`src/rtl/alu_result_stage_if.sv`:
```
`default_nettype none
// +----------------------------------------------------------------------+
// | Module   : alu_result_stage_if                                       |
// | Purpose  : Handshake and status bundle for the ALU result stage.     |
// |            master = upstream/downstream environment, slave = stage.  |
// | Revision : 1.0  initial release                                      |
// +----------------------------------------------------------------------+
interface alu_result_stage_if #(
  parameter int WIDTH = 32,
  parameter int CNT_W = 16
);
  logic             in_valid;
  logic             in_ready;
  logic [WIDTH-1:0] in_result;
  logic             in_carryout;
  logic             in_overflow;
  logic [2:0]       in_sel;
  logic             out_valid;
  logic             out_ready;
  logic [WIDTH-1:0] out_result;
  logic             out_zero;
  logic             out_carryout;
  logic             out_overflow;
  logic [2:0]       out_sel;
  logic             sticky_ovf;
  logic             sticky_illegal;
  logic             clr_sticky;
  logic [CNT_W-1:0] op_count;

  modport master (
    output in_valid, in_result, in_carryout, in_overflow, in_sel,
    output out_ready, clr_sticky,
    input  in_ready, out_valid, out_result, out_zero, out_carryout,
    input  out_overflow, out_sel, sticky_ovf, sticky_illegal, op_count
  );

  modport slave (
    input  in_valid, in_result, in_carryout, in_overflow, in_sel,
    input  out_ready, clr_sticky,
    output in_ready, out_valid, out_result, out_zero, out_carryout,
    output out_overflow, out_sel, sticky_ovf, sticky_illegal, op_count
  );
endinterface
`default_nettype wire

```
`src/rtl/alu_result_stage.sv`:
```
`default_nettype none
// +----------------------------------------------------------------------+
// | Module   : alu_result_stage                                          |
// | Purpose  : Registered ALU result stage with flag qualification,      |
// |            2-entry skid buffer, sticky status and delivery counter.  |
// | Revision : 1.0  initial release                                      |
// +----------------------------------------------------------------------+
module alu_result_stage #(
  parameter int WIDTH = 32,
  parameter int CNT_W = 16
) (
  input  logic              clk,
  input  logic              rst_n,
  alu_result_stage_if.slave bus
);

  typedef enum logic [1:0] {
    ST_EMPTY = 2'd0,
    ST_ONE   = 2'd1,
    ST_TWO   = 2'd2
  } state_t;

  typedef struct packed {
    logic [WIDTH-1:0] result;
    logic             zero;
    logic             carry;
    logic             ovf;
    logic [2:0]       sel;
  } entry_t;

  state_t           r_state;
  state_t           w_state_nxt;
  logic             r_in_ready;
  entry_t           r_main;
  entry_t           r_skid;
  entry_t           w_cap;
  logic             r_sticky_ovf;
  logic             r_sticky_illegal;
  logic [CNT_W-1:0] r_op_count;

  logic w_accept;
  logic w_handoff;
  logic w_illegal;
  logic w_arith;
  logic w_load_main_in;
  logic w_load_main_skid;
  logic w_load_skid;

  assign w_accept  = bus.in_valid && r_in_ready;
  assign w_handoff = (r_state != ST_EMPTY) && bus.out_ready;
  assign w_illegal = (bus.in_sel > 3'd4);
  assign w_arith   = (bus.in_sel == 3'd0) || (bus.in_sel == 3'd1);

  // Build the entry to be stored: illegal selects read as a zero result,
  // carry/overflow are only meaningful for ADD and SUB.
  always_comb begin
    w_cap.result = w_illegal ? '0 : bus.in_result;
    w_cap.zero   = (w_cap.result == '0);
    w_cap.carry  = w_arith && bus.in_carryout;
    w_cap.ovf    = w_arith && bus.in_overflow;
    w_cap.sel    = bus.in_sel;
  end

  // Occupancy state register and registered ready.
  always_ff @(posedge clk or negedge rst_n) begin
    if (!rst_n) begin
      r_state    <= ST_EMPTY;
      r_in_ready <= 1'b1;
    end else begin
      r_state    <= w_state_nxt;
      r_in_ready <= (w_state_nxt != ST_TWO);
    end
  end

  // Next occupancy and which register loads from where.
  always_comb begin
    w_state_nxt      = r_state;
    w_load_main_in   = 1'b0;
    w_load_main_skid = 1'b0;
    w_load_skid      = 1'b0;
    case (r_state)
      ST_EMPTY: begin
        if (w_accept) begin
          w_state_nxt    = ST_ONE;
          w_load_main_in = 1'b1;
        end
      end
      ST_ONE: begin
        if (w_accept && !w_handoff) begin
          w_state_nxt = ST_TWO;
          w_load_skid = 1'b1;
        end else if (!w_accept && w_handoff) begin
          w_state_nxt = ST_EMPTY;
        end else if (w_accept && w_handoff) begin
          w_load_main_in = 1'b1;
        end
      end
      ST_TWO: begin
        // ready is low here, so only a handoff can move the state
        if (w_handoff) begin
          w_state_nxt      = ST_ONE;
          w_load_main_skid = 1'b1;
        end
      end
      default: w_state_nxt = ST_EMPTY;
    endcase
  end

  // Main and skid data registers.
  always_ff @(posedge clk or negedge rst_n) begin
    if (!rst_n) begin
      r_main <= '0;
      r_skid <= '0;
    end else begin
      if (w_load_main_in) begin
        r_main <= w_cap;
      end else if (w_load_main_skid) begin
        r_main <= r_skid;
      end
      if (w_load_skid) begin
        r_skid <= w_cap;
      end
    end
  end

  // Sticky status: a set event in the same cycle beats the clear.
  always_ff @(posedge clk or negedge rst_n) begin
    if (!rst_n) begin
      r_sticky_ovf     <= 1'b0;
      r_sticky_illegal <= 1'b0;
    end else begin
      if (w_accept && w_cap.ovf) begin
        r_sticky_ovf <= 1'b1;
      end else if (bus.clr_sticky) begin
        r_sticky_ovf <= 1'b0;
      end
      if (w_accept && w_illegal) begin
        r_sticky_illegal <= 1'b1;
      end else if (bus.clr_sticky) begin
        r_sticky_illegal <= 1'b0;
      end
    end
  end

  // Count results handed downstream; wraps naturally.
  always_ff @(posedge clk or negedge rst_n) begin
    if (!rst_n) begin
      r_op_count <= '0;
    end else if (w_handoff) begin
      r_op_count <= r_op_count + 1'b1;
    end
  end

  assign bus.in_ready       = r_in_ready;
  assign bus.out_valid      = (r_state != ST_EMPTY);
  assign bus.out_result     = r_main.result;
  assign bus.out_zero       = r_main.zero;
  assign bus.out_carryout   = r_main.carry;
  assign bus.out_overflow   = r_main.ovf;
  assign bus.out_sel        = r_main.sel;
  assign bus.sticky_ovf     = r_sticky_ovf;
  assign bus.sticky_illegal = r_sticky_illegal;
  assign bus.op_count       = r_op_count;

endmodule
`default_nettype wire

```
`src/flat_wrapper.sv`:
```
// flat-port wrapper written by rule: the top's interface ports become plain ports
module alu_result_stage_flat 
#(
  parameter int WIDTH = 32,
  parameter int CNT_W = 16
)
  (clk, rst_n, bus_in_valid, bus_in_result, bus_in_carryout, bus_in_overflow, bus_in_sel, bus_out_ready, bus_clr_sticky, bus_in_ready, bus_out_valid, bus_out_result, bus_out_zero, bus_out_carryout, bus_out_overflow, bus_out_sel, bus_sticky_ovf, bus_sticky_illegal, bus_op_count);
  alu_result_stage_if #(.WIDTH(WIDTH), .CNT_W(CNT_W)) bus_i ();
  input  logic clk;
  input  logic rst_n;
  input wire logic [$bits(bus_i.in_valid)-1:0] bus_in_valid;
  input wire logic [$bits(bus_i.in_result)-1:0] bus_in_result;
  input wire logic [$bits(bus_i.in_carryout)-1:0] bus_in_carryout;
  input wire logic [$bits(bus_i.in_overflow)-1:0] bus_in_overflow;
  input wire logic [$bits(bus_i.in_sel)-1:0] bus_in_sel;
  input wire logic [$bits(bus_i.out_ready)-1:0] bus_out_ready;
  input wire logic [$bits(bus_i.clr_sticky)-1:0] bus_clr_sticky;
  output wire logic [$bits(bus_i.in_ready)-1:0] bus_in_ready;
  output wire logic [$bits(bus_i.out_valid)-1:0] bus_out_valid;
  output wire logic [$bits(bus_i.out_result)-1:0] bus_out_result;
  output wire logic [$bits(bus_i.out_zero)-1:0] bus_out_zero;
  output wire logic [$bits(bus_i.out_carryout)-1:0] bus_out_carryout;
  output wire logic [$bits(bus_i.out_overflow)-1:0] bus_out_overflow;
  output wire logic [$bits(bus_i.out_sel)-1:0] bus_out_sel;
  output wire logic [$bits(bus_i.sticky_ovf)-1:0] bus_sticky_ovf;
  output wire logic [$bits(bus_i.sticky_illegal)-1:0] bus_sticky_illegal;
  output wire logic [$bits(bus_i.op_count)-1:0] bus_op_count;
  assign bus_i.in_valid = bus_in_valid;
  assign bus_i.in_result = bus_in_result;
  assign bus_i.in_carryout = bus_in_carryout;
  assign bus_i.in_overflow = bus_in_overflow;
  assign bus_i.in_sel = bus_in_sel;
  assign bus_i.out_ready = bus_out_ready;
  assign bus_i.clr_sticky = bus_clr_sticky;
  assign bus_in_ready = bus_i.in_ready;
  assign bus_out_valid = bus_i.out_valid;
  assign bus_out_result = bus_i.out_result;
  assign bus_out_zero = bus_i.out_zero;
  assign bus_out_carryout = bus_i.out_carryout;
  assign bus_out_overflow = bus_i.out_overflow;
  assign bus_out_sel = bus_i.out_sel;
  assign bus_sticky_ovf = bus_i.sticky_ovf;
  assign bus_sticky_illegal = bus_i.sticky_illegal;
  assign bus_op_count = bus_i.op_count;
  alu_result_stage #(.WIDTH(WIDTH), .CNT_W(CNT_W)) u_core (.clk(clk), .rst_n(rst_n), .bus(bus_i));
endmodule
```
`config.mk`:
```
export PLATFORM = ihp-sg13g2
export DESIGN_NAME = alu_result_stage_flat
export DESIGN_NICKNAME = d
export VERILOG_FILES = /design/src/rtl/alu_result_stage_if.sv /design/src/rtl/alu_result_stage.sv /design/src/flat_wrapper.sv
export SDC_FILE = /design/constraint.sdc
export NUM_CORES = 1
export LEC_CHECK = 0
export BUFFER_PORTS_ARGS = -buffer_cell sg13g2_buf_2
export CAP_MARGIN = 15
export CORE_UTILIZATION = 43
export DETAILED_ROUTE_END_ITERATION = 8
export PLACE_DENSITY = 0.69
export SYNTH_ARGS = -nofsm -noshare
export SYNTH_HDL_FRONTEND = slang
export SYNTH_SLANG_ARGS = --single-unit
```
`constraint.sdc`:
```
create_clock -name clk -period 0.9 [get_ports clk]
set_input_delay 0.135 -clock clk [delete_from_list [all_inputs] [get_ports clk]]
set_output_delay 0.135 -clock clk [all_outputs]
set_load 0.005 [all_outputs]
```
`ihp-sg13g2_excerpts/config.mk`:
```
# From ihp-sg13g2/config.mk (excerpt)
# A value set with ?= is a default, which the design's own settings replace.
export DONT_USE_CELLS += \
sg13g2_lgcp_1 \
sg13g2_sighold \
sg13g2_slgcp_1 \
sg13g2_dfrbp_2
export IO_PLACER_V ?= Metal2
export IO_PLACER_H ?= Metal3
export MIN_ROUTING_LAYER    ?= Metal2
export MAX_ROUTING_LAYER    ?= Metal5
```
`ihp-sg13g2_excerpts/tech.lef`:
```
# From ihp-sg13g2/lef/sg13g2_tech.lef (excerpt)
LAYER Metal2
  TYPE ROUTING ;
  DIRECTION VERTICAL ;
  PITCH 0.48 ;
  WIDTH 0.20 ;
END Metal2
LAYER Metal3
  TYPE ROUTING ;
  DIRECTION HORIZONTAL ;
  PITCH 0.42 ;
  WIDTH 0.20 ;
END Metal3
LAYER Metal4
  TYPE ROUTING ;
  DIRECTION VERTICAL ;
  PITCH 0.48 ;
  WIDTH 0.20 ;
END Metal4
LAYER Metal5
  TYPE ROUTING ;
  DIRECTION HORIZONTAL ;
  PITCH 0.42 ;
  WIDTH 0.20 ;
END Metal5
# From ihp-sg13g2/lef/sg13g2_stdcell.lef (excerpt)
SITE CoreSite
  CLASS CORE ;
  SIZE 0.48 BY 3.78 ;
END CoreSite
```
`ihp-sg13g2_excerpts/setRC.tcl`:
```
# From ihp-sg13g2/setRC.tcl (excerpt)
# Resistance in kohm and capacitance in pF, per um of wire. Final timing uses extracted values instead.
set_layer_rc -layer Metal2 -resistance 2.53519E-03 -capacitance 1.69121E-04
set_layer_rc -layer Metal3 -resistance 1.54329E-03 -capacitance 1.82832E-04
set_layer_rc -layer Metal4 -resistance 6.31424E-04 -capacitance 1.66454E-04
set_layer_rc -layer Metal5 -resistance 6.84051E-04 -capacitance 8.57431E-05
set_wire_rc -signal -resistance 2.07259E-03 -capacitance 1.73072E-04
set_wire_rc -clock -resistance 2.48603E-03 -capacitance 1.44812E-04
```
`ihp-sg13g2_excerpts/cells.lib`:
```
/* Parts of the Liberty data used for synthesis and timing (excerpt, values as in the source).
   Cells: for some kinds of gate, the type with the most instances after synthesis of the first run.
   It also covers part of the worst setup path after synthesis of the first run. Some of that path's
   arcs have their delay table, with only the index points near the path's slews and loads. Where
   several tables fit an arc's edges, the slowest sets its delay; tables that set no delay on this
   path are left out. Other cells, attributes and tables are omitted. */
/* ihp-sg13g2/lib/sg13g2_stdcell_typ_1p20V_25C.lib */
library (sg13g2_stdcell_typ_1p20V_25C) {
  delay_model : table_lookup;
  capacitive_load_unit (1,pf);
  leakage_power_unit : "1pW";
  time_unit : "1ns";
  voltage_unit : "1V";
  nom_temperature : 25;
  nom_voltage : 1.2;
  operating_conditions (sg13g2_stdcell_typ_1p20V_25C) {
    process : 1;
    temperature : 25;
    voltage : 1.2;
  }
  lu_table_template (TIMING_DELAY_7x7ds1) {
    variable_1 : input_net_transition;
    variable_2 : total_output_net_capacitance;
  }
  cell (sg13g2_a22oi_1) {
    area : 10.8486;
    cell_leakage_power : 138.865;
    pin (Y) {
      direction : "output";
      function : "!((A1*A2)+(B1*B2))";
    }
    pin (A1) {
      direction : "input";
      capacitance : 0.00310361;
    }
    pin (A2) {
      direction : "input";
      capacitance : 0.00309569;
    }
    pin (B1) {
      direction : "input";
      capacitance : 0.00303787;
    }
    pin (B2) {
      direction : "input";
      capacitance : 0.00301539;
    }
  }
  cell (sg13g2_and4_1) {
    area : 14.5152;
    pin (X) {
      direction : "output";
      function : "(A*B*C*D)";
      timing () {
        related_pin : "C";
        timing_sense : positive_unate;
        timing_type : combinational;
        cell_rise (TIMING_DELAY_7x7ds1) {
          index_1 ("0.0186, 0.0966");
          index_2 ("0.001, 0.0234");
          values ( \
            "0.135677, 0.218892", \
            "0.163985, 0.247489" \
          );
        }
      }
    }
    pin (A) {
      direction : "input";
      capacitance : 0.00236977;
    }
    pin (B) {
      direction : "input";
      capacitance : 0.00249579;
    }
    pin (C) {
      direction : "input";
      capacitance : 0.00249119;
    }
    pin (D) {
      direction : "input";
      capacitance : 0.00249915;
    }
  }
  cell (sg13g2_buf_8) {
    area : 23.5872;
    pin (X) {
      direction : "output";
      function : "A";
      timing () {
        related_pin : "A";
        timing_sense : positive_unate;
        timing_type : combinational;
        cell_rise (TIMING_DELAY_7x7ds1) {
          index_1 ("0.0186, 0.0966, 0.174");
          index_2 ("0.001, 0.1872");
          values ( \
            "0.0558704, 0.128711", \
            "0.0936785, 0.167695", \
            "0.118276, 0.194256" \
          );
        }
      }
    }
    pin (A) {
      direction : "input";
      capacitance : 0.00856578;
    }
  }
  cell (sg13g2_dfrbpq_1) {
    area : 48.9888;
    cell_leakage_power : 510.516;
    pin (Q) {
      direction : "output";
      function : "IQ";
      timing () {
        related_pin : "CLK";
        timing_sense : non_unate;
        timing_type : rising_edge;
        cell_rise (TIMING_DELAY_7x7ds1) {
          index_1 ("0.0186, 0.0966");
          index_2 ("0.001, 0.0234, 0.039");
          values ( \
            "0.156312, 0.221556, 0.264872", \
            "0.193883, 0.259702, 0.303134" \
          );
        }
      }
    }
    pin (CLK) {
      direction : "input";
      capacitance : 0.00276968;
    }
    pin (D) {
      direction : "input";
      capacitance : 0.00141962;
    }
    pin (RESET_B) {
      direction : "input";
      capacitance : 0.00508666;
    }
    ff (IQ,IQN) {
      clear : "RESET_B'";
      clocked_on : "CLK";
      next_state : "D";
    }
  }
  cell (sg13g2_inv_1) {
    area : 5.4432;
    cell_leakage_power : 63.0032;
    pin (Y) {
      direction : "output";
      function : "!(A)";
    }
    pin (A) {
      direction : "input";
      capacitance : 0.00286745;
    }
  }
  cell (sg13g2_nand2_1) {
    area : 7.2576;
    cell_leakage_power : 81.2456;
    pin (Y) {
      direction : "output";
      function : "!(A*B)";
    }
    pin (A) {
      direction : "input";
      capacitance : 0.00288593;
    }
    pin (B) {
      direction : "input";
      capacitance : 0.00297812;
    }
  }
  cell (sg13g2_nand4_1) {
    area : 10.8864;
    pin (Y) {
      direction : "output";
      function : "!(A*B*C*D)";
      timing () {
        related_pin : "D";
        timing_sense : negative_unate;
        timing_type : combinational;
        cell_fall (TIMING_DELAY_7x7ds1) {
          index_1 ("0.0186, 0.0966");
          index_2 ("0.001, 0.0234");
          values ( \
            "0.0829563, 0.26089", \
            "0.108794, 0.289985" \
          );
        }
      }
    }
    pin (A) {
      direction : "input";
      capacitance : 0.00287103;
    }
    pin (B) {
      direction : "input";
      capacitance : 0.00301034;
    }
    pin (C) {
      direction : "input";
      capacitance : 0.00302907;
    }
    pin (D) {
      direction : "input";
      capacitance : 0.00299934;
    }
  }
  cell (sg13g2_o21ai_1) {
    area : 9.072;
    cell_leakage_power : 126.64;
    pin (Y) {
      direction : "output";
      function : "!((A1+A2)*B1)";
    }
    pin (A1) {
      direction : "input";
      capacitance : 0.00337155;
    }
    pin (A2) {
      direction : "input";
      capacitance : 0.0033406;
    }
    pin (B1) {
      direction : "input";
      capacitance : 0.00320963;
    }
  }
  cell (sg13g2_or2_1) {
    area : 9.072;
    pin (X) {
      direction : "output";
      function : "(A+B)";
      timing () {
        related_pin : "A";
        timing_sense : positive_unate;
        timing_type : combinational;
        cell_rise (TIMING_DELAY_7x7ds1) {
          index_1 ("0.0186, 0.0966");
          index_2 ("0.001, 0.0234");
          values ( \
            "0.0563667, 0.122341", \
            "0.0935304, 0.160028" \
          );
        }
      }
    }
    pin (A) {
      direction : "input";
      capacitance : 0.00246875;
    }
    pin (B) {
      direction : "input";
      capacitance : 0.00229712;
    }
  }
  cell (sg13g2_xnor2_1) {
    area : 14.5152;
    pin (Y) {
      direction : "output";
      function : "!(A^B)";
      timing () {
        related_pin : "B";
        timing_sense : positive_unate;
        timing_type : combinational;
        when : "A";
        cell_fall (TIMING_DELAY_7x7ds1) {
          index_1 ("0.0966, 0.174");
          index_2 ("0.001, 0.0234");
          values ( \
            "0.103958, 0.197621", \
            "0.124748, 0.219568" \
          );
        }
      }
    }
    pin (A) {
      direction : "input";
      capacitance : 0.00562179;
    }
    pin (B) {
      direction : "input";
      capacitance : 0.00508831;
    }
  }
}
```
# ---- After elaboration in Yosys (flattened, before gate mapping)
# Index checks and enable logic that the tools add are counted.
dict set report word_totals {
  register_bits 97
  latchBits 0
  ramBits 0
  romBits 0
  in_bits 42
  wordCells 60
  n_memories 0
}
dict set report classes {
  addsub 1
  mul 0
  div 0
  magnitude_cmp 1
  n_eq_ne 4
  shift 0
  mux 20
  n_bitwise 0
  n_reduce_logical 19
}
# cell n
set op_table {}
lappend op_table {{$mux W38} 2}
lappend op_table {{$logic_not A32 Y1} 1}
lappend op_table {{$mux W32} 1}
lappend op_table {{$add A16 B1 Y16 const B} 1}
lappend op_table {{$mux W1} 11}
lappend op_table {{$logic_and A1 B1 Y1} 9}
lappend op_table {{$mux W2} 4}
lappend op_table {{$reduce_bool A2 Y1} 4}
lappend op_table {{$pmux W2 S3} 1}
lappend op_table {{$eq A3 B1 Y1 const B} 1}
lappend op_table {{$gt A3 B3 Y1 const B} 1}
lappend op_table {{$logic_not A3 Y1} 1}
lappend op_table {{$eq A2 B1 Y1 const B} 1}
lappend op_table {{$eq A2 B2 Y1 const B} 1}
lappend op_table {{$logic_not A1 Y1} 2}
lappend op_table {{$logic_not A2 Y1} 1}
lappend op_table {{$ne A2 B2 Y1 const B} 1}
lappend op_table {{$pmux W1 S2} 1}
lappend op_table {{$logic_or A1 B1 Y1} 1}

# ---- Depth between registers and ports, before layout
# Gate-level depths: netlist of the first run.
dict set report depth {
  word_depth 8
  depth_mapped 7
  ltp_nobuf 4
}

# ---- Worst setup path after synthesis of the first run
# Ideal clock, no wire load.
dict set report synth_path {
  path_type {register -> register}
  start {register u_core.r_state[0]}
  end {register u_core.r_op_count[6] (netlist: u_core.bus.op_count[6])}
  setup_ns 0.123
  arrival_ns 0.859
  required_ns 0.777
  slack_ns -0.082
  path_stages_with_launch 7
  path_buffers 2
  synth_period_minus_slack_ns 0.982
  cell_sequence {dfrbpq_1 -> or2_1 -> buf_8 -> and4_1 -> buf_8 -> nand4_1 -> xnor2_1}
}
dict set report synth_via {
  elab_chain_cells 2
}
# item line_no
set synth_rtl {}
lappend synth_rtl {{start: declaration} alu_result_stage.sv:31} ;# state_t r_state;
lappend synth_rtl {{start signal: assignment} alu_result_stage.sv:70} ;# r_state <= w_state_nxt;
lappend synth_rtl {{$reduce_bool A2 Y1} n/a}
lappend synth_rtl {{named net bus_out_valid} flat_wrapper.sv:19} ;# output wire logic [$bits(bus_i.out_valid)-1:0] bus_out_valid;
lappend synth_rtl {{$logic_and A1 B1 Y1} alu_result_stage.sv:50} ;# assign w_handoff = (r_state != ST_EMPTY) && bus.out_ready;
lappend synth_rtl {{end signal: assignment} alu_result_stage.sv:150} ;# r_op_count <= r_op_count + 1'b1;
lappend synth_rtl {{end: declaration} alu_result_stage.sv:39} ;# logic [CNT_W-1:0] r_op_count;
# The timed path passes the listed nets, and every way through them passes these cells.
# A chain may end at the register's enable or synchronous reset.

# ---- Worst setup path after layout of the first run
dict set report layout_path {
  start {register u_core.r_in_ready (netlist: u_core.bus.in_ready)}
  end {register u_core.r_skid[18] in the netlist's numbering}
}
dict set report layout_via {
  elab_chain_cells 4
}
# item line_no
set layout_rtl {}
lappend layout_rtl {{start: declaration} alu_result_stage.sv:33} ;# logic r_in_ready;
lappend layout_rtl {{start signal: assignment} alu_result_stage.sv:71} ;# r_in_ready <= (w_state_nxt != ST_TWO);
lappend layout_rtl {{$logic_and A1 B1 Y1} alu_result_stage.sv:49} ;# assign w_accept = bus.in_valid && r_in_ready;
lappend layout_rtl {{$logic_and A1 B1 Y1} alu_result_stage.sv:89} ;# if (w_accept && !w_handoff) begin
lappend layout_rtl {{$mux W1} alu_result_stage.sv:89}
lappend layout_rtl {{$mux W1} alu_result_stage.sv:81} ;# case (r_state)
lappend layout_rtl {{end signal: assignment} alu_result_stage.sv:121} ;# r_skid <= w_cap;
lappend layout_rtl {{end: declaration} alu_result_stage.sv:35} ;# entry_t r_skid;
# No other way between the ends.

# ---- Use of the excerpt's cells after synthesis of the first run
# cell n area_um2
set synth_cells_by_type {}
lappend synth_cells_by_type {dfrbpq_1 97 4751.9}
lappend synth_cells_by_type {o21ai_1 76 689.5}
lappend synth_cells_by_type {nand2_1 75 544.3}
lappend synth_cells_by_type {inv_1 39 212.3}
lappend synth_cells_by_type {a22oi_1 37 401.4}
lappend synth_cells_by_type {xnor2_1 13 188.7}
lappend synth_cells_by_type {nand4_1 9 98.0}
lappend synth_cells_by_type {buf_8 3 70.8}
lappend synth_cells_by_type {and4_1 3 43.5}
lappend synth_cells_by_type {or2_1 1 9.1}
lappend synth_cells_by_type {{types not in the excerpt (18)} 70 880.0}
lappend synth_cells_by_type {total 423 7889.4}

# ---- Slew, load and delay along the worst setup path after synthesis of the first run
# Ideal clock, no wire load.
dict set report synth_path_start {
  path_type {register -> register}
  launch_clk_at_ns 0.0000
}
# cell arc edges input_slew_ns load_pF cell_delay_ns
set synth_arcs {}
lappend synth_arcs {dfrbpq_1 {CLK to Q} {rise to rise} 0.0000 0.0172 0.1946}
lappend synth_arcs {or2_1 {A to X} {rise to rise} 0.0795 0.0087 0.1082}
lappend synth_arcs {buf_8 {A to X} {rise to rise} 0.0472 0.0161 0.0757}
lappend synth_arcs {and4_1 {C to X} {rise to rise} 0.0230 0.0087 0.1659}
lappend synth_arcs {buf_8 {A to X} {rise to rise} 0.0610 0.0295 0.0877}
lappend synth_arcs {nand4_1 {D to Y} {rise to fall} 0.0300 0.0051 0.1191}
lappend synth_arcs {xnor2_1 {B to Y} {fall to fall} 0.1047 0.0014 0.1079}
dict set report synth_path_end {
  arrival_ns 0.8591
  required_ns 0.7769
  slack_ns -0.0822
}

==> impl_metrics.json, run 1 <==
{
  "critPathLaunchType": "flip-flop",
  "dp_cells": 622,
  "cpLargestDelayFamily": "simple AND/OR/NAND/NOR gates",
  "setup_violations": 89,
  "via_per_inst": 5.775,
  "cts_buffers": 17,
  "clk_latency_ns": 0.34,
  "crit_top_cell": "buf_16",
  "clock_path_buffers": 2,
  "start_util_pct": 44.22,
  "worst_pin_slew_ns": 0.2468,
  "syn_inst": 423,
  "critPathCaptureType": "flip-flop",
  "cts_sinks": 97,
  "relSlewSlack_pct": 90.16,
  "die_x_um": 170.5,
  "grtUsageTotal_pct": 8.413,
  "fill_cells": 864,
  "yosysSeqAreaShare_pct": 60.23,
  "cts-root-buf": "buf_4",
  "outcome": "finished, violations left",
  "synthFlopType": "dfrbpq_1",
  "fanout_violations": 1,
  "postRouteAntennaNets": 0,
  "powerDensity_mw_per_mm2": 1386,
  "metal2Wirelength_um": 9481,
  "setup_ws_ns": -0.1238,
  "io_pins": 100,
  "core.rowCount": 35,
  "wire_per_inst_um": 25.88,
  "fmax_mhz": 976.7,
  "p_leak_nw": 510.9,
  "cts_tree": "done",
  "wl_metal3_um": 7399,
  "fin_crit_ns": 1.024,
  "crit_buf_inv": 3,
  "rsz0062_at_grt": "yes",
  "grt-ovfl-total": 0,
  "finalMaxSlewViolations": 0,
  "drt_iter0_markers": 197,
  "finClkSkew_ns": 0.005480,
  "crit_arrival_ns": 1.22,
  "grt_pass1_wl_um": 27530,
  "multiInputGateArea_mm2": 0.002573,
  "finalHoldViolations": 0,
  "coreArea_mm2": 0.01784,
  "dr_wl_metal4_um": 714,
  "synth_fp_nets": 465,
  "wirelength_um": 17600,
  "syn_area_per_cell_um2": 18.65,
  "worstPathRequired_ns": 1.09,
  "yosys-top-cells-count": "dfrbpq_1 (97), o21ai_1 (76), nand2_1 (75), inv_1 (39), a22oi_1 (37)",
  "synth_area_leaders": "dfrbpq_1 (60%), o21ai_1 (8.7%), nand2_1 (6.9%), a22oi_1 (5.1%), inv_1 (2.7%)",
  "synth_top_cell_area_share_pct": 60.23,
  "dpl.hpwl_um": 13120,
  "cts_htree_levels": 4,
  "synthDominantAreaCellType": "dfrbpq_1",
  "fp.dieH_um": 170.5,
  "dieArea_mm2": 0.02906,
  "violations": "max-fanout violations, negative setup slack",
  "pre_cts_slack_ns": -0.1962,
  "final-instance-count-excl-fill": 680,
  "layout-drive-gt1-share_pct": 32.50,
  "crit_type": "reg2reg",
  "synth_seq_cells": 97,
  "crit_fanout": 8,
  "placement.io_buffers": 99,
  "fin_crit_sh_pct": 113.8,
  "grt_max_degree": 17,
  "yosysWarnings": 1,
  "cpPeakStageDelay_ns": 0.19,
  "tap_cells": 0,
  "num_antenna_cells": 0,
  "max_cap_viol_count": 0,
  "hold_class": "in2reg",
  "antenna_found_initial": 0,
  "synth_cell_type_count": 28,
  "drc": 0,
  "synth_area_mm2": 0.007891,
  "place_congestion": 0.5044,
  "path_clk_slew_ns": 0.04,
  "area_growth_pct": 43.94,
  "worstPathCellList": "nor2b_2 -> nand3b_1 -> buf_8 -> buf_16 -> buf_16 -> o21ai_1",
  "peakVddDrop_uv": 14600,
  "yosysMostFrequentCell": "dfrbpq_1",
  "fin_nets": 709,
  "vias": 3927,
  "first_pass_iters": 4,
  "cp_slowest_cell": "dfrbpq_1",
  "grt_pass1_vias": 4132,
  "regArea_mm2": 0.004761
}
-- routing by layer --
layer   share of wire [%]  track usage, %
Metal3                 42           12.66
Metal4                4.1          0.2673
Metal5                  0               0
Metal2                 54           21.75
-- flip-flops by register name, indices dropped and copies added (netlist names) --
register and flops:
u_core.bus.sticky_illegal 1, u_core.bus.out_carryout 1, u_core.bus.out_sel 3, u_core.r_state 2
u_core.r_skid 38, u_core.bus.out_result 32, u_core.bus.sticky_ovf 1, u_core.bus.out_overflow 1
u_core.bus.op_count 16, u_core.bus.out_zero 1, u_core.bus.in_ready 1
-- layout by cell type, fill, tap and decap left out, drive strengths merged --
master       instances
nand2b               5
buf                265
or3                  1
nand3b               2
and2                 6
a21oi                1
mux2                 6
and4                 3
nor4                 8
a22oi               37
o21ai               76
dfrbpq              97
inv                 54
nand4                9
xor2                 3
dlygate4sd3          4
nand3                5
xnor2               13
nand2               75
nor2                 3
and3                 3
or2                  1
nor2b                2
nor3                 1
-- area by class of cell --
class	count	area share (%)
inverters	39	1.901
repair buffers	252	29.36
clock buffers	17	3.450
flip-flops and latches	97	41.92
multi-input cells	260	22.65
clock inverters	15	0.7189
-- timing repair --
action                                  CTS  global route
endpoints found under the setup margin   89           103
hold buffers                              3             1
endpoints found under the hold margin     3             1
pin swaps                                71            12
setup buffers                            18             5
resized for setup                        73            32
-- where the power goes --
part	internal [mW]	switching, mW
registers	8.39	0.654
clock network	1.39	1.12
logic	2.39	1.79
-- logic make-up (layout without fill, tap and decap cells) --
group | count (synthesis) | after routing | share of synthesized area (%)
flops | 97 | 97 | 60.23
compound gates | 114 | 114 | 13.94
simple gates | 124 | 124 | 13.52
xor+xnor | 16 | 16 | 2.944
mux | 6 | 6 | 1.380
buf+inv | 66 | 323 | 7.980
-- tightest hold or removal path: cells and delay by family --
family | cells | cell delay [ns]
buffers and inverters | 1 | 0.07
AND/OR/NAND/NOR | 1 | 0.07
AO/OA/AOI/OAI | 1 | 0.07
-- metrics by stage --
stage	cell area [um^2]	utilization (%)	power (mW)	hold WS, ns	setup TNS [ns]
5_1_grt	11360	63.65	16.58	0.009592	-10.60
3_3_place_gp	9694	54.33	12.12	0.2720	-7.949
3_5_place_dp	9702	54.37	12.29	0.2772	-10.41
2_1_floorplan	7894	-	10.52	0.1952	-0.05072
6_report	11360	63.65	15.74	0.03929	-6.323
4_1_cts	11100	62.18	15.47	0.003953	-5.112
-- worst paths after layout --
kind | start | to | slack (ns) | cells after the start
max in group asynchronous | rst_n | u_core.r_skid[12] | 0.36 | 4
min in group asynchronous | rst_n | u_core.bus.out_result[21] | 0.05 | 1
setup reg to reg | u_core.bus.in_ready | u_core.r_skid[18] | -0.12 | 6
hold reg to reg | u_core.r_skid[3] | u_core.r_skid[3] | 0.28 | 2
hold / removal | bus_in_valid | u_core.bus.sticky_ovf | 0.04 | 3
setup / recovery | u_core.bus.in_ready | u_core.r_skid[18] | -0.12 | 6
Power figures use the tool's default switching activity.
==> run 2: changes to the inputs <==
--- a/config.mk
+++ b/config.mk
@@ -5,11 +5,10 @@
 export SDC_FILE = /design/constraint.sdc
 export NUM_CORES = 1
 export LEC_CHECK = 0
-export BUFFER_PORTS_ARGS = -buffer_cell sg13g2_buf_2
 export CAP_MARGIN = 15
 export CORE_UTILIZATION = 43
 export DETAILED_ROUTE_END_ITERATION = 8
-export PLACE_DENSITY = 0.69
+export DONT_BUFFER_PORTS = 1
 export SYNTH_ARGS = -nofsm -noshare
 export SYNTH_HDL_FRONTEND = slang
 export SYNTH_SLANG_ARGS = --single-unit
==> run 2 against run 1 <==
Net effect: the flow finishes with violations (negative hold slack, max-fanout violations, negative setup slack); highest routed layer is now Metal5; clock skew shrank 0.0023 ns; core utilization shrank 7.5 points; final cell count shrank 18%; via count shrank 11%; die area is the same; combinational power shrank 34%; maximum frequency grew 5.2%; worst setup slack gained 0.050 ns.
==> impl_metrics.json, run 2 (synthesis results as in run 1) <==
{
  "placement.io_buffers": 0,
  "critPathLaunchType": "flip-flop",
  "metal2Wirelength_um": 8676,
  "finClkSkew_ns": 0.003205,
  "fanout_violations": 1,
  "dpl.hpwl_um": 11010,
  "critPathCaptureType": "flip-flop",
  "finalMaxSlewViolations": 0,
  "tap_cells": 0,
  "crit_top_cell": "buf_8",
  "layout_commonest_cell": "dfrbpq_1",
  "area_growth_pct": 26.90,
  "hold_class": "in2async",
  "wire_per_inst_um": 29.22,
  "relSlewSlack_pct": 91.30,
  "powerDensity_mw_per_mm2": 1442,
  "largest_reg_flops": 38,
  "num_antenna_cells": 0,
  "coreArea_mm2": 0.01784,
  "cts_htree_levels": 4,
  "metal3_usage_pct": 12.30,
  "grtUsageTotal_pct": 7.721,
  "cp_slowest_cell": "dfrbpq_2",
  "fin_crit_ns": 0.9736,
  "worst_pin_slew_ns": 0.2182,
  "fmax_mhz": 1027,
  "fin_nets": 584,
  "first_pass_iters": 4,
  "final_cell_mix": "dfrbpq_1 (94), o21ai_1 (76), nand2_1 (67)",
  "grt_use_metal2_pct": 19.32,
  "worstPathRequired_ns": 1.10,
  "cts-root-buf": "buf_4",
  "final_core_util_pct": 56.12,
  "clock_path_buffers": 2,
  "crit_buf_inv": 3,
  "dr_wl_metal4_um": 353,
  "drc": 0,
  "path_clk_slew_ns": 0.04,
  "finalHoldViolations": 97,
  "grt_max_degree": 98,
  "worstPathCellList": "buf_2 -> nor2b_2 -> and2_2 -> buf_8 -> buf_8 -> a22oi_1 -> o21ai_1",
  "die_x_um": 170.5,
  "outcome": "finished, violations left",
  "setup_ws_ns": -0.07356,
  "crit_arrival_ns": 1.17,
  "cpPeakStageDelay_ns": 0.20,
  "fin_crit_sh_pct": 108.2,
  "p_leak_nw": 574.3,
  "fp.dieH_um": 170.5,
  "place_congestion": 0.5129,
  "crit_fanout": 8,
  "violations": "negative hold slack, max-fanout violations, negative setup slack",
  "cts_hold_buf": 40,
  "start_util_pct": 44.22,
  "layout-drive-gt1-share_pct": 15.50,
  "rsz0062_at_grt": "yes",
  "postRouteAntennaNets": 0,
  "max_cap_viol_count": 0,
  "grt-ovfl-total": 0,
  "vias": 3497,
  "peakVddDrop_uv": 13710,
  "dieArea_mm2": 0.02906,
  "use_metal4_pct": 0,
  "whs_ns": -0.1016,
  "grt.busiest_layer": "Metal2",
  "wirelength_um": 16220,
  "io_pins": 100,
  "via_per_inst": 6.301,
  "cpLargestDelayFamily": "buffers and inverters",
  "cts_buffers": 17,
  "drt_iter0_markers": 155,
  "top_register": "u_core.r_skid",
  "core.rowCount": 35,
  "setup_violations": 78,
  "grt_pass1_vias": 3585,
  "cts_sinks": 97,
  "cts_tree": "done",
  "clk_latency_ns": 0.34,
  "grt_pass1_wl_um": 25230,
  "crit_type": "reg2reg",
  "wl_metal3_um": 7174,
  "antenna_found_initial": 0,
  "total_power_mw": 14.43
}
[run 2: power by group]
group | total, mW | switching [mW] | internal (mW)
clock | 2.51 | 1.12 | 1.39
combinational | 2.75 | 1.27 | 1.47
sequential | 9.18 | 0.784 | 8.39
total | 14.4 | 3.18 | 11.3
[run 2: path summary, 6_finish.rpt]
kind / start / to / slack [ns] / cells after the start
min in group clk: bus_out_ready / u_core.bus.out_zero / 0.04 / 3
min: rst_n / u_core.r_skid[28] / -0.10 / 0
max: u_core.r_state[0] / u_core.bus.out_result[19] / -0.07 / 7
max reg2reg: u_core.r_state[0] / u_core.bus.out_result[19] / -0.07 / 7
min reg2reg: u_core.r_skid[37] / u_core.r_skid[37] / 0.29 / 2
max in group asynchronous: rst_n / u_core.r_skid[37] / 0.95 / 0
[run 2: repair_timing]
action	in CTS	in global routing
pin swaps	41	18
gates cloned	0	0
setup buffers	12	6
endpoints found under the setup margin	78	92
resized for setup	36	9
endpoints found under the hold margin	177	97
[run 2: layout make-up]
| type | instances | area (um^2) |
|---|---|---|
| fill | 921 | 7831 |
| multi-input combinational | 260 | 2549 |
| clock inverter | 15 | 81.65 |
| inverter | 39 | 214.1 |
| sequential | 97 | 4757 |
| clock buffer | 17 | 391.9 |
| timing repair buffer | 127 | 2019 |
[run 2: layer usage]
metal | vias to the layer above | share of wire (%)
Metal3 | 103 | 44
Metal4 | 3 | 2.2
Metal1 | 1775 | -
Metal2 | 1616 | 53
Metal5 | - | 0.086
[run 2: metrics by stage]
| step | hold slack, ns | cells | TNS (ns) | worst slack (ns) | cell area [um^2] |
|---|---|---|---|---|---|
| after floorplan | 0.1952 | 423 | -0.05072 | -0.03885 | 7894 |
| after CTS | -0.09798 | 552 | -1.815 | -0.04626 | 9930 |
| after global placement | 0.2027 | 468 | -5.234 | -0.1653 | 8350 |
| final | -0.1016 | 555 | -2.606 | -0.07356 | 10010 |
| after detailed placement | 0.2032 | 468 | -4.694 | -0.1214 | 8350 |
| after global routing | -0.1249 | 555 | -7.524 | -0.1416 | 10010 |
==> run 3: changes to the inputs <==
--- a/config.mk
+++ b/config.mk
@@ -9,6 +9,7 @@
 export CORE_UTILIZATION = 43
 export DETAILED_ROUTE_END_ITERATION = 8
 export DONT_BUFFER_PORTS = 1
+export SETUP_SLACK_MARGIN = 0.2
 export SYNTH_ARGS = -nofsm -noshare
 export SYNTH_HDL_FRONTEND = slang
 export SYNTH_SLANG_ARGS = --single-unit
==> run 3 against run 2 <==
Net effect: sequential cell count stayed put; largest power group unchanged; critical endpoint is now u_core.bus.op_count[14]; largest cell class unchanged; first-iteration DRC count is 0.65% higher; maximum frequency is 5.6% lower; the run still ends with negative hold slack, max-fanout violations, negative setup slack unresolved; sequential share of layout area is 1.5 points lower.
==> impl_metrics.json, run 3 (synthesis results as in run 1) <==
{
  "outcome": "finished, violations left",
  "violations": "negative hold slack, max-fanout violations, negative setup slack",
  "fin_nets": 594,
  "critPathCaptureType": "flip-flop",
  "grt-ovfl-total": 0,
  "setup_ws_ns": -0.1309,
  "grtUsageTotal_pct": 7.859,
  "final_cell_mix": "o21ai_1 (76), nand2_1 (60), inv_1 (53)",
  "setup_violations": 84,
  "hold_class": "in2async",
  "tap_cells": 0,
  "antenna_found_initial": 0,
  "finalMaxSlewViolations": 0,
  "crit_top_cell": "nand4_1",
  "start_util_pct": 44.22,
  "layout-drive-gt1-share_pct": 28.32,
  "fmax_mhz": 970.0,
  "placement.io_buffers": 0,
  "crit_fanout": 4,
  "worstPathRequired_ns": 1.12,
  "num_antenna_cells": 0,
  "dieArea_mm2": 0.02906,
  "path_clk_slew_ns": 0.04,
  "cts_sinks": 97,
  "core.rowCount": 35,
  "rsz0062_at_grt": "yes",
  "postPlaceCellArea_mm2": 0.008377,
  "peakVddDrop_uv": 11450,
  "postRouteAntennaNets": 0,
  "layout_commonest_cell": "o21ai_1",
  "fp.dieH_um": 170.5,
  "cts_buffers": 17,
  "finClkSkew_ns": 0.007648,
  "crit_type": "reg2reg",
  "clk_latency_ns": 0.34,
  "design_area_mm2": 0.01052,
  "wire_per_inst_um": 29.97,
  "grt_pass1_vias": 3681,
  "max_cap_viol_count": 0,
  "cts-root-buf": "buf_4",
  "drt_iter0_markers": 156,
  "cp_slowest_cell": "nor3_2",
  "whs_ns": -0.09820,
  "coreArea_mm2": 0.01784,
  "cts_htree_levels": 4,
  "finalHoldViolations": 97,
  "fin_crit_sh_pct": 114.5,
  "fin_crit_ns": 1.031,
  "clock_path_buffers": 2,
  "largest_reg_flops": 38,
  "area_growth_pct": 33.36,
  "top_register": "u_core.r_skid",
  "dpl.hpwl_um": 11240,
  "worstPathCellList": "nand4_1 -> nor3_2 -> nand4_1 -> xnor2_1",
  "grt_max_degree": 98,
  "vias": 3512,
  "p_leak_nw": 555.6,
  "io_pins": 100,
  "wirelength_um": 16930,
  "grt_pass1_wl_um": 25810,
  "cpPeakStageDelay_ns": 0.23,
  "tns_ns": -5.258,
  "relSlewSlack_pct": 90.31,
  "via_per_inst": 6.216,
  "crit_arrival_ns": 1.25,
  "die_x_um": 170.5,
  "powerDensity_mw_per_mm2": 1435,
  "first_pass_iters": 5,
  "drc": 0,
  "critPathLaunchType": "flip-flop",
  "cts_tree": "done",
  "fanout_violations": 1,
  "worst_pin_slew_ns": 0.2430,
  "place_congestion": 0.5211
}
==> run 3: cell types whose count changed in the layout (fill, tap and decap cells not counted), moves of 2 or more <==
| cell | before | now |
|---|---|---|
| dfrbpq_1 | 94 | 46 |
| dfrbpq_2 | 3 | 51 |
| buf_8 | 39 | 48 |
| nand2_1 | 67 | 60 |
| nand2_2 | 8 | 15 |
| buf_1 | 38 | 33 |
| buf_16 | 8 | 13 |
| buf_2 | 14 | 19 |
| buf_4 | 5 | 2 |
| nor2_1 | 3 | 1 |
| nor2_2 | 0 | 2 |
==> run 3: path summary, 6_finish.rpt <==
path / startpoint / end / slack [ns] / cells after the start
hold / removal: rst_n / u_core.bus.out_result[11] / -0.1 / 0
hold reg to reg: u_core.r_skid[6] / u_core.r_skid[6] / 0.29 / 2
min in group clk: bus_in_valid / u_core.bus.sticky_ovf / 0.02 / 3
setup / recovery: u_core.bus.op_count[9] / u_core.bus.op_count[14] / -0.13 / 4
setup reg to reg: u_core.bus.op_count[9] / u_core.bus.op_count[14] / -0.13 / 4
max in group asynchronous: rst_n / u_core.bus.out_result[30] / 0.92 / 0
==> run 3: timing repair <==
item,4_1_cts,5_1_grt
pin swaps,18,39
hold buffers,38,1
setup buffers,8,11
resized for setup,72,72
endpoints found under the setup margin,118,151
hold endpoints to repair,171,58
==> run 3: through the flow <==
| step | hold slack [ns] | setup WS, ns | instances | util, % | total power [mW] |
|---|---|---|---|---|---|
| 2_1_floorplan | 0.1952 | -0.03720 | 423 | - | 10.65 |
| 3_3_place_gp | 0.2041 | -0.1192 | 475 | 46.94 | 11.32 |
| 3_5_place_dp | 0.2083 | -0.1316 | 475 | 46.94 | 11.46 |
| 4_1_cts | -0.09901 | -0.07453 | 553 | 55.97 | 14.73 |
| 5_1_grt | -0.1120 | -0.2253 | 565 | 58.97 | 15.81 |
| 6_report | -0.09820 | -0.1309 | 565 | 58.97 | 15.10 |
==> run 3: metal layers <==
metal	global-route usage (%)	wire length [um]
Metal4	0.04717	406
Metal3	12.49	7348
Metal5	0	0
Metal2	19.65	9179
==> run 3: cell type report <==
| type | count | area (um^2) |
|---|---|---|
| sequential | 97 | 4844 |
| timing repair buffer | 137 | 2408 |
| inverter | 39 | 214.1 |
| fill | 891 | 7321 |
| clock buffer | 17 | 391.9 |
| clock inverter | 15 | 81.65 |
| multi-input combinational | 260 | 2584 |
==> run 3: power breakdown <==
group	switching, mW	internal (mW)	total (mW)
Sequential	0.788	8.54	9.33
Combinational	1.37	1.89	3.26
Clock	1.13	1.39	2.52
==> run 3: critical path, delay by kind of cell, from the launching register on <==
family	cells	cell delay (ns)
simple gates	3	0.58
xor+xnor	1	0.13
flops	1	0.20
